[config.mk]
export PLATFORM = asap7
export DESIGN_NAME = cpu_axi_data_master
export DESIGN_NICKNAME = d
export VERILOG_FILES = /design/src/rtl/cpu_axi_data_master.sv
export SDC_FILE = /design/constraint.sdc
export NUM_CORES = 1
export LEC_CHECK = 0
export ABC_CLOCK_PERIOD_IN_PS = 469
export BUFFER_PORTS_ARGS = -buffer_cell BUFx4_ASAP7_75t_R
export CORE_ASPECT_RATIO = 0.6
export CORE_MARGIN = 1
export CORE_UTILIZATION = 51
export CORNER = TC
export CTS_BUF_LIST = BUFx16f_ASAP7_75t_R
export DETAILED_ROUTE_END_ITERATION = 8
export GPL_TIMING_DRIVEN = 0
export PLACE_DENSITY = 0.89
export SETUP_SLACK_MARGIN = 10.0
export SLEW_MARGIN = 20
export SYNTH_ARGS = -nofsm -noshare
export SYNTH_HDL_FRONTEND = slang
export SYNTH_SLANG_ARGS = --single-unit
export TNS_END_PERCENT = 10
[constraint.sdc]
# times in ps, capacitances in fF
create_clock -name clk -period 469 [get_ports clk]
set_clock_uncertainty 10 [all_clocks]
set_input_delay 23.45 -clock clk [delete_from_list [all_inputs] [get_ports clk]]
set_output_delay 23.45 -clock clk [all_outputs]
set_load 0.5 [all_outputs]
[src/rtl/cpu_axi_data_master.sv]
// rtl/cpu_axi_data_master.sv - single-word CPU memory request to AXI4 single-beat master
module cpu_axi_data_master #(
    parameter int              ID_W      = 4,
    parameter logic [ID_W-1:0] MASTER_ID = '0,
    parameter bit              WRITE_EN  = 1'b1
) (
    input  logic            clk,
    input  logic            rst,
    input  logic            req_read,
    input  logic            req_write,
    input  logic [31:0]     req_addr,
    input  logic [3:0]      req_web,
    input  logic [31:0]     req_wdata,
    input  logic            other_stall,
    output logic [31:0]     rdata,
    output logic            stall,
    output logic            bus_err,
    output logic [ID_W-1:0] ARID,
    output logic [31:0]     ARADDR,
    output logic [7:0]      ARLEN,
    output logic [2:0]      ARSIZE,
    output logic [1:0]      ARBURST,
    output logic            ARVALID,
    input  logic            ARREADY,
    input  logic [ID_W-1:0] RID,
    input  logic [31:0]     RDATA,
    input  logic [1:0]      RRESP,
    input  logic            RLAST,
    input  logic            RVALID,
    output logic            RREADY,
    output logic [ID_W-1:0] AWID,
    output logic [31:0]     AWADDR,
    output logic [7:0]      AWLEN,
    output logic [2:0]      AWSIZE,
    output logic [1:0]      AWBURST,
    output logic            AWVALID,
    input  logic            AWREADY,
    output logic [31:0]     WDATA,
    output logic [3:0]      WSTRB,
    output logic            WLAST,
    output logic            WVALID,
    input  logic            WREADY,
    input  logic [ID_W-1:0] BID,
    input  logic [1:0]      BRESP,
    input  logic            BVALID,
    output logic            BREADY
);

    typedef enum logic [2:0] {
        IDLE,
        RD_ADDR,
        RD_DATA,
        WR_REQ,
        WR_RESP,
        DONE
    } state_t;

    state_t      state;
    state_t      state_nxt;
    logic [31:0] addr_q;
    logic [31:0] wdata_q;
    logic [3:0]  strb_q;
    logic        aw_done;
    logic        w_done;
    logic        r_hit;
    logic        b_hit;
    logic        issue;
    logic        unused_ok;

    // Responses carrying another master's ID are not ours to complete on.
    assign r_hit = RVALID && (RID == MASTER_ID);
    assign b_hit = BVALID && (BID == MASTER_ID);
    assign issue = req_read || (req_write && WRITE_EN);

    assign ARID    = MASTER_ID;
    assign ARADDR  = addr_q;
    assign ARLEN   = 8'd0;
    assign ARSIZE  = 3'b010;
    assign ARBURST = 2'b01;
    assign AWID    = MASTER_ID;
    assign AWADDR  = addr_q;
    assign AWLEN   = 8'd0;
    assign AWSIZE  = 3'b010;
    assign AWBURST = 2'b01;
    assign WDATA   = wdata_q;
    assign WSTRB   = strb_q;
    assign WLAST   = WRITE_EN;

    assign unused_ok = ^{RLAST, RRESP[0], BRESP[0]};

    always_ff @(posedge clk or negedge rst) begin
        if (!rst) begin
            state <= IDLE;
        end else begin
            state <= state_nxt;
        end
    end

    always_comb begin
        state_nxt = state;
        stall     = 1'b0;
        ARVALID   = 1'b0;
        RREADY    = 1'b0;
        AWVALID   = 1'b0;
        WVALID    = 1'b0;
        BREADY    = 1'b0;
        case (state)
            IDLE: begin
                if (req_read) begin
                    stall     = 1'b1;
                    state_nxt = RD_ADDR;
                end else if (req_write && WRITE_EN) begin
                    stall     = 1'b1;
                    state_nxt = WR_REQ;
                end
            end
            RD_ADDR: begin
                stall   = 1'b1;
                ARVALID = 1'b1;
                if (ARREADY) begin
                    state_nxt = RD_DATA;
                end
            end
            RD_DATA: begin
                RREADY = 1'b1;
                if (r_hit) begin
                    state_nxt = other_stall ? DONE : IDLE;
                end else begin
                    stall = 1'b1;
                end
            end
            WR_REQ: begin
                stall   = 1'b1;
                AWVALID = WRITE_EN && !aw_done;
                WVALID  = WRITE_EN && !w_done;
                if ((aw_done || AWREADY) && (w_done || WREADY)) begin
                    state_nxt = WR_RESP;
                end
            end
            WR_RESP: begin
                BREADY = WRITE_EN;
                if (b_hit) begin
                    state_nxt = other_stall ? DONE : IDLE;
                end else begin
                    stall = 1'b1;
                end
            end
            DONE: begin
                // The core is still frozen by the other port; its request is stale.
                if (!other_stall) begin
                    state_nxt = IDLE;
                end
            end
            default: state_nxt = IDLE;
        endcase
        if (!rst) begin
            stall = 1'b0;
        end
    end

    always_ff @(posedge clk or negedge rst) begin
        if (!rst) begin
            addr_q  <= 32'd0;
            wdata_q <= 32'd0;
            strb_q  <= 4'd0;
            rdata   <= 32'd0;
            bus_err <= 1'b0;
            aw_done <= 1'b0;
            w_done  <= 1'b0;
        end else begin
            bus_err <= 1'b0;
            if (state == IDLE && issue) begin
                addr_q  <= req_addr;
                wdata_q <= req_wdata;
                strb_q  <= ~req_web;
            end
            if (state == RD_DATA && r_hit) begin
                rdata   <= RDATA;
                bus_err <= RRESP[1];
            end
            if (state == WR_RESP && b_hit) begin
                bus_err <= BRESP[1];
            end
            if (state == WR_REQ) begin
                if (AWVALID && AWREADY) begin
                    aw_done <= 1'b1;
                end
                if (WVALID && WREADY) begin
                    w_done <= 1'b1;
                end
            end else begin
                aw_done <= 1'b0;
                w_done  <= 1'b0;
            end
        end
    end

endmodule

==> run summary, run 1 <==
Status - finished clean
DR pass1 iterations - 3
Cells after Synth - 548
M2 usage in global routing - 25.16%
Max-slew violations - 0
Vias in the first global route - 5973
GR Util M3 - 21.54%
Residual DRC - 0
Dpl cells - 1013
Vias per cell - 5.833
IO Count - 297
Worst slew pin tran - 83.41 ps
Clk sinks - 106
Tightest Hold Check Type - input port to asynchronous set/reset pin
Leak - 0.1003 uW
Total power - 1623 uW
Nets@finish - 1123
Fin cells - 1073
# fillers - 619
Synthesized area per cell - 0.1365 um2
Top cell type's share of synthesized area - 53.70%
Routed WL per cell - 1.814 um
Die width - 17.64 um
WP data arrival - 317 ps
TNS Setup - 0 ps
Die height - 11.38 um
ANT nets after route - 0
CTS root buffer - BUFx16f
Ant diodes - 0
Critical Path RT - 436 ps
H-tree levels - 3
Core footprint - 143.3 um2
CP Capture Type - output port
Max Clk Rate - 2854 MHz
Rel. slew slack - 73.94%
CTS resizes - 0
Max-cap violations - 0
Largest cells by area after synthesis - DFFASRHQNx1 (54%), AO21x1 (8.4%), AND2x2 (7.7%), BUFx2 (7.1%), INVx1 (6.3%)
CP cell instances - AND3x1 > OA21x2 > BUFx6f > BUFx3 > AO21x1 > OA21x2 > BUFx4
Tcrit/Tclk final - 74.72%
Fin. Hold Viols - 0
Via count - 6259
Synth Cell Area - 74.83 um2
Most common cell in the netlist - INVx1
Post-synth top cells - INVx1 (108), DFFASRHQNx1 (106), BUFx2 (73), AO21x1 (72), AND2x2 (66)
Crit Path Class - register to output port
WL final - 1.946 mm
Critical path's largest stage delay - 83 ps
Synthesized flop and latch total - 106
Predominant post-synthesis flop cell - DFFASRHQNx1
Peak VDD IR - 6.099 mV
Row count - 34
Die footprint - 200.7 um2
Slowest library cell on the worst path - DFFASRHQNx1
Area after DPL - 109.2 um2
CTS tree - done
Reg clk slew, reported paths - 16 ps
CTS Buf Count - 9
RSZ-0062 raised after global routing - false
Max FO, Critical Path - 10
FFs w/ async S/R, synth - 100.0%
Largest net degree at the start of global routing - 108
Initial detailed-routing violation count - 173
Pwr dens - 13890 nW/um2
Crit path launch type - register
IO buf count - 258
Tot GR Track Use - 11.64%
M4 Use GR - 6.209%
First-pass GRT wire length - 2.944 mm
YS warnings - 1
GR peak layer - M2
Final core occ - 81.60%
Seq/Total Area, Yosys - 53.70%
Minimum clock period - 350.4 ps
R2R depth - 6
DP Wirelength - 1.519 mm
Post-synth top area cell - DFFASRHQNx1
Final setup fails - 0
Yosys cell types - 33
Final Wtd Congestion - 0.5588
Worst path most repeated cell - OA21x2
Longest Clk Path Bufs - 2
Setup Buffers After CTS - 0
Total grt overflow - 0
Clock Latency Late Sink - 49 ps
CTS Hold Bufs - 40
Initial Util - 52.23%
Finished Cell Area - 116.9 um2
Area growth from synthesis to layout - 56.23%
Proportion of layout cells with a drive suffix above 1 - 52.04%
[through the flow]
stage               setup WS (ps)  hold WS, ps
finish                      118.6        1.442
CTS                         116.5        7.197
floorplan                   208.8       -7.713
global placement            172.7        44.92
detailed placement          172.1        44.92
global route                110.0        6.853
[sequential cells by signal (all words and copies together) (netlist names)]
signal and count:
bus_err 1, WSTRB 4, rdata 32, w_done 1
state 3, ARADDR 32, aw_done 1, WDATA 32
[path summary, 6_finish.rpt]
kind	start	end	slack [ps]
setup reg to reg	state[0]	bus_err	179
hold / removal	rst	rdata[9]	1
hold reg to reg	w_done	w_done	54
setup / recovery	state[0]	stall	119
max in group asynchronous	rst	WSTRB[3]	364
min in group clk	req_wdata[5]	WDATA[5]	6
[power breakdown]
part	switching [uW]	internal [uW]	leakage, uW
logic	314	538	0.0760
registers	59.9	461	0.0190
clock network	110	140	0.00539
total	483	1140	0.100
[placed cells by master, fill, tap and decap left out, types with 2 or more instances in the layout]
cell,n
INVx2,3
NOR2x1,33
AO21x1,72
AND2x2,66
AND4x2,2
BUFx24,2
BUFx3,12
OR5x1,2
AOI21x1,4
TIELOx1,30
AND3x1,4
OA21x2,8
BUFx16f,9
OA211x2,3
BUFx12f,3
NAND2x1,5
TIEHIx1,111
INVx5,2
AO21x2,26
BUFx6f,2
INVx6,3
INVx1,109
AOI22x1,2
DFFASRHQNx1,106
BUFx2,115
NOR2x2,2
BUFx4,258
[final cells by class]
cell class              instances  area [um2]  area share (%)
well taps                      68       1.983           1.696
clock inverters                 7      0.8602          0.7358
clock buffers                   9       2.887           2.469
repair buffers                302       30.27           25.89
inverters                     112       5.030           4.303
tie cells                     141       6.167           5.276
flip-flops and latches        106       40.18           34.37
plain buffers                  91       7.567           6.473
multi-input cells             237       21.96           18.78
[per-layer routing]
metal | wire [um] | vias to the layer above
M7 | 0 | -
M6 | 0 | 0
M5 | 157 | 0
M4 | 322 | 192
M3 | 855 | 596
M2 | 611 | 3120
M1 | - | 2351
[critical path: cells and delay by family (launching register included)]
family | cells | cell delay (ps)
compound gates | 3 | 67
buf+inv | 3 | 74
flops | 1 | 83
simple gates | 1 | 41
[cell families after synthesis]
family                   after synthesis  share of synthesized area (%)
AO/OA/AOI/OAI                        117                          14.85
adder cells (fa/ha/maj)                1                         0.1754
buffers and inverters                203                          16.84
flip-flops                           106                          53.70
other                                  2                         0.1169
AND/OR/NAND/NOR                      119                          14.32
(Power assumes the default switching activity.)
==> run 2, diff against run 1 <==
- ABC_AREA: not set -> 1
- ABC_CLOCK_PERIOD_IN_PS: 469 -> 290
- CORE_UTILIZATION: 51 -> 44
- PLACE_DENSITY: 0.89 -> 0.81
- clock period: 469 -> 290 ps (I/O delays scaled with it)
==> run 2 against run 1 <==
Net effect: via count up 18%; critical endpoint is now ARADDR[4]; worst hold slack gained 4.1 ps; largest power group unchanged; core utilization down 8.7 points; first-iteration DRC count shrank 22%; worst setup slack worse by 110 ps.
==> run summary, run 2 <==
Status - finished clean (unchanged)
Peak VDD IR - 7.079 mV (was 6.099 mV)
Synth Cell Area - 78.41 um2 (was 74.83 um2)
Area after DPL - 113.0 um2 (was 109.2 um2)
CP cell instances - BUFx6f > INVx5 > NOR2x2 > BUFx3 > BUFx3 > NAND2x2 > BUFx3 > AO21x2 (was AND3x1 > OA21x2 > BUFx6f > BUFx3 > AO21x1 > OA21x2 > BUFx4)
Largest net degree at the start of global routing - 108 (unchanged)
Final setup fails - 0 (unchanged)
Crit path launch type - register (unchanged)
Nets@finish - 1254 (was 1123)
Most common cell in the netlist - INVx1 (unchanged)
Post-synthesis compound-gate area fraction - 14.02% (was 14.85%)
Proportion of layout cells with a drive suffix above 1 - 46.92% (was 52.04%)
YS warnings - 1 (unchanged)
Initial Util - 44.50% (was 52.23%)
Clock Latency Late Sink - 49 ps (about the same)
Sequential cell area - 40.18 um2 (unchanged)
Residual DRC - 0 (unchanged)
Max-slew violations - 0 (unchanged)
Largest family of logic cells by synthesized area - simple AND/OR/NAND/NOR gates (was buffers and inverters)
Adder-cell share of the synthesized area - 0% (was 0.1754%)
IO buf count - 258 (unchanged)
Tightest Hold Check Type - input port to register (was input port to asynchronous set/reset pin)
Row count - 38 (was 34)
Reg clk slew, reported paths - 14 ps (was 16 ps)
CP Capture Type - register (was output port)
Post-synth top cells - INVx1 (110), DFFASRHQNx1 (106), AND3x1 (99), AO21x1 (97), BUFx2 (84) (was INVx1 (108), DFFASRHQNx1 (106), BUFx2 (73), AO21x1 (72), AND2x2 (66))
Pwr dens - 20330 nW/um2 (was 13890 nW/um2)
Crit path buf inv count - 5 (was 3)
Cells after Synth - 588 (was 548)
Rel. slew slack - 59.79% (was 73.94%)
Hold Path End - WSTRB[0]
Critical path's largest stage delay - 60 ps (was 83 ps)
Commonest non-fill, non-tap cell in the layout - BUFx4 (unchanged)
WP data arrival - 297 ps (was 317 ps)
Synthesized flop and latch total - 106 (unchanged)
Worst hold path depth - 4
First-pass GRT wire length - 3.430 mm (was 2.944 mm)
Total power - 2613 uW (was 1623 uW)
Crit Path Class - register to register (was register to output port)
Critical Path RT - 310 ps (was 436 ps)
Largest cells by area after synthesis - DFFASRHQNx1 (51%), AND3x1 (11%), AO21x1 (11%), BUFx2 (7.8%), INVx1 (6.1%) (was DFFASRHQNx1 (54%), AO21x1 (8.4%), AND2x2 (7.7%), BUFx2 (7.1%), INVx1 (6.3%))
Finished Cell Area - 128.5 um2 (was 116.9 um2)
Area taken by multi-input logic gates - 25.11 um2 (was 21.96 um2)
Die height - 12.34 um (was 11.38 um)
Max-cap violations - 0 (unchanged)
Worst slew pin tran - 128.7 ps (was 83.41 ps)
CTS tree - done (unchanged)
Clk sinks - 106 (unchanged)
Area growth from synthesis to layout - 63.91% (was 56.23%)
Most frequent cells in the layout - BUFx4 (257), BUFx2 (187), TIEHIx1 (111) (was BUFx4 (258), BUFx2 (115), TIEHIx1 (111))
CTS root buffer - BUFx16f (unchanged)
Tot GR Track Use - 11.44% (was 11.64%)
Ant diodes - 0 (unchanged)
Synthesized area per cell - 0.1334 um2 (was 0.1365 um2)
Total grt overflow - 0 (unchanged)
Worst path most repeated cell - BUFx3 (was OA21x2)
Initial detailed-routing violation count - 135 (was 173)
R2R depth - 8 (was 6)
FFs w/ async S/R, synth - 100.0% (unchanged)
Worst hold margin - 5.542 ps (was 1.442 ps)
Max FO, Critical Path - 10 (unchanged)
R2R Path End - ARADDR[4] (was bus_err)
Die width - 19.23 um (was 17.64 um)
Fin. Hold Viols - 0 (unchanged)
Top cell type's share of synthesized area - 51.25% (was 53.70%)
Vias in the first global route - 6738 (was 5973)
Tcrit/Tclk final - 95.57%
Fraction of the mapped netlist area in simple logic gates - 17.61% (was 14.32%)
FF-to-FF Start - state[1] (was state[0])
Minimum clock period - 277.2 ps
Die footprint - 237.3 um2 (was 200.7 um2)
ANT nets after route - 0 (unchanged)
CTS Buf Count - 9 (unchanged)
RSZ-0062 raised after global routing - true (was false)
Final Wtd Congestion - 0.5596 (was 0.5588)
Routed WL per cell - 1.889 um (was 1.814 um)
XOR/XNOR Fraction of Synth Area - 0% (unchanged)
H-tree levels - 3 (unchanged)
Predominant post-synthesis flop cell - DFFASRHQNx1 (unchanged)
Yosys cell types - 26 (was 33)
Core footprint - 176.2 um2 (was 143.3 um2)
Critical Path Source - state[1] (was state[0])
Via count - 7355 (was 6259)
DR pass1 iterations - 3 (unchanged)
Worst path top cell family by delay - buffers and inverters (was flip-flops)
# fillers - 828 (was 619)
Flop-to-flop setup slack - 13 ps (was 179 ps)
IO Count - 297 (unchanged)
Max Clk Rate - 3608 MHz
HP Start - req_web[0]
Slowest library cell on the worst path - DFFASRHQNx1 (unchanged)
Longest Clk Path Bufs - 2 (unchanged)
Leak - 0.1088 uW (was 0.1003 uW)
Vias per cell - 6.068 (was 5.833)
Seq/Total Area, Yosys - 51.25% (was 53.70%)
Post-synth top area cell - DFFASRHQNx1 (unchanged)
DP Wirelength - 1.671 mm (was 1.519 mm)
WL final - 2.290 mm (was 1.946 mm)
TNS Setup - 0 ps (unchanged)
-- run 2: cell count changes after synthesis, moves of 11 or more --
cell    delta
AND2x2    -64
AO21x1    +25
NOR2x1    -13
AO21x2    -21
AND3x1    +95
BUFx2     +11
-- run 2: kinds of logic (layout without fill, tap and decap cells) --
logic type / after synthesis / after routing
compound gates: 119 / 119
other cells: 2 / 141
flops: 106 / 106
buf+inv: 214 / 623
simple gates: 147 / 147
-- run 2: final cells by class --
cell class	instances	area share, %
multi-input combinational	266	19.53
clock inverter	7	0.9075
buffer	99	6.432
tap	76	1.724
inverter	114	4.016
tie	141	4.799
sequential	106	31.26
clock buffer	9	2.246
timing repair buffer	394	29.08
-- run 2: what timing repair did --
item / CTS / global route
pin swaps: 2 / 2
endpoints found under the setup margin: 2 / 52
gates cloned: 0 / 0
resized for setup: 7 / 11
hold buffers: 105 / 3
endpoints found under the hold margin: 104 / 29
setup buffers: 16 / 10
-- run 2: worst reg2reg max path, stage by stage (launching register included) --
cell	delay [ps]
DFFASRHQNx1	60
BUFx6f	26
INVx5	15
NOR2x2	16
BUFx3	19
BUFx3	21
NAND2x2	27
BUFx3	38
AO21x2	28
-- run 2: worst max path at each step --
| stage | end | cells after the start |
|---|---|---|
| 6_report | ARADDR[4] | 8 |
| 5_1_grt | ARADDR[4] | 8 |
| 4_1_cts | ARADDR[4] | 8 |
| 3_5_place_dp | stall | 8 |
| 3_3_place_gp | stall | 8 |
| 2_1_floorplan | state[0] | 8 |
-- run 2: power by group --
group / leakage, uW / internal, uW / total (uW) / switching, uW
registers: 0.0173 / 668 / 721 / 53.8
clock network: 0.00552 / 229 / 415 / 186
logic: 0.0859 / 857 / 1480 / 619
total: 0.109 / 1750 / 2610 / 858
-- run 2: metrics by stage --
step           setup slack [ps]  utilization (%)  cells
6_report                  12.84            72.95   1212
3_5_place_dp              12.54            64.16   1061
4_1_cts                   7.837            71.62   1197
2_1_floorplan             51.97                -    727
5_1_grt                   5.830            72.95   1212
3_3_place_gp              16.27            64.16   1061
-- run 2: metal layers --
metal	wire length [um]	GRT usage, %
M2	792	26.00
M3	989	21.33
M6	0	0
M4	373	5.781
M5	134	3.512
M7	0	0
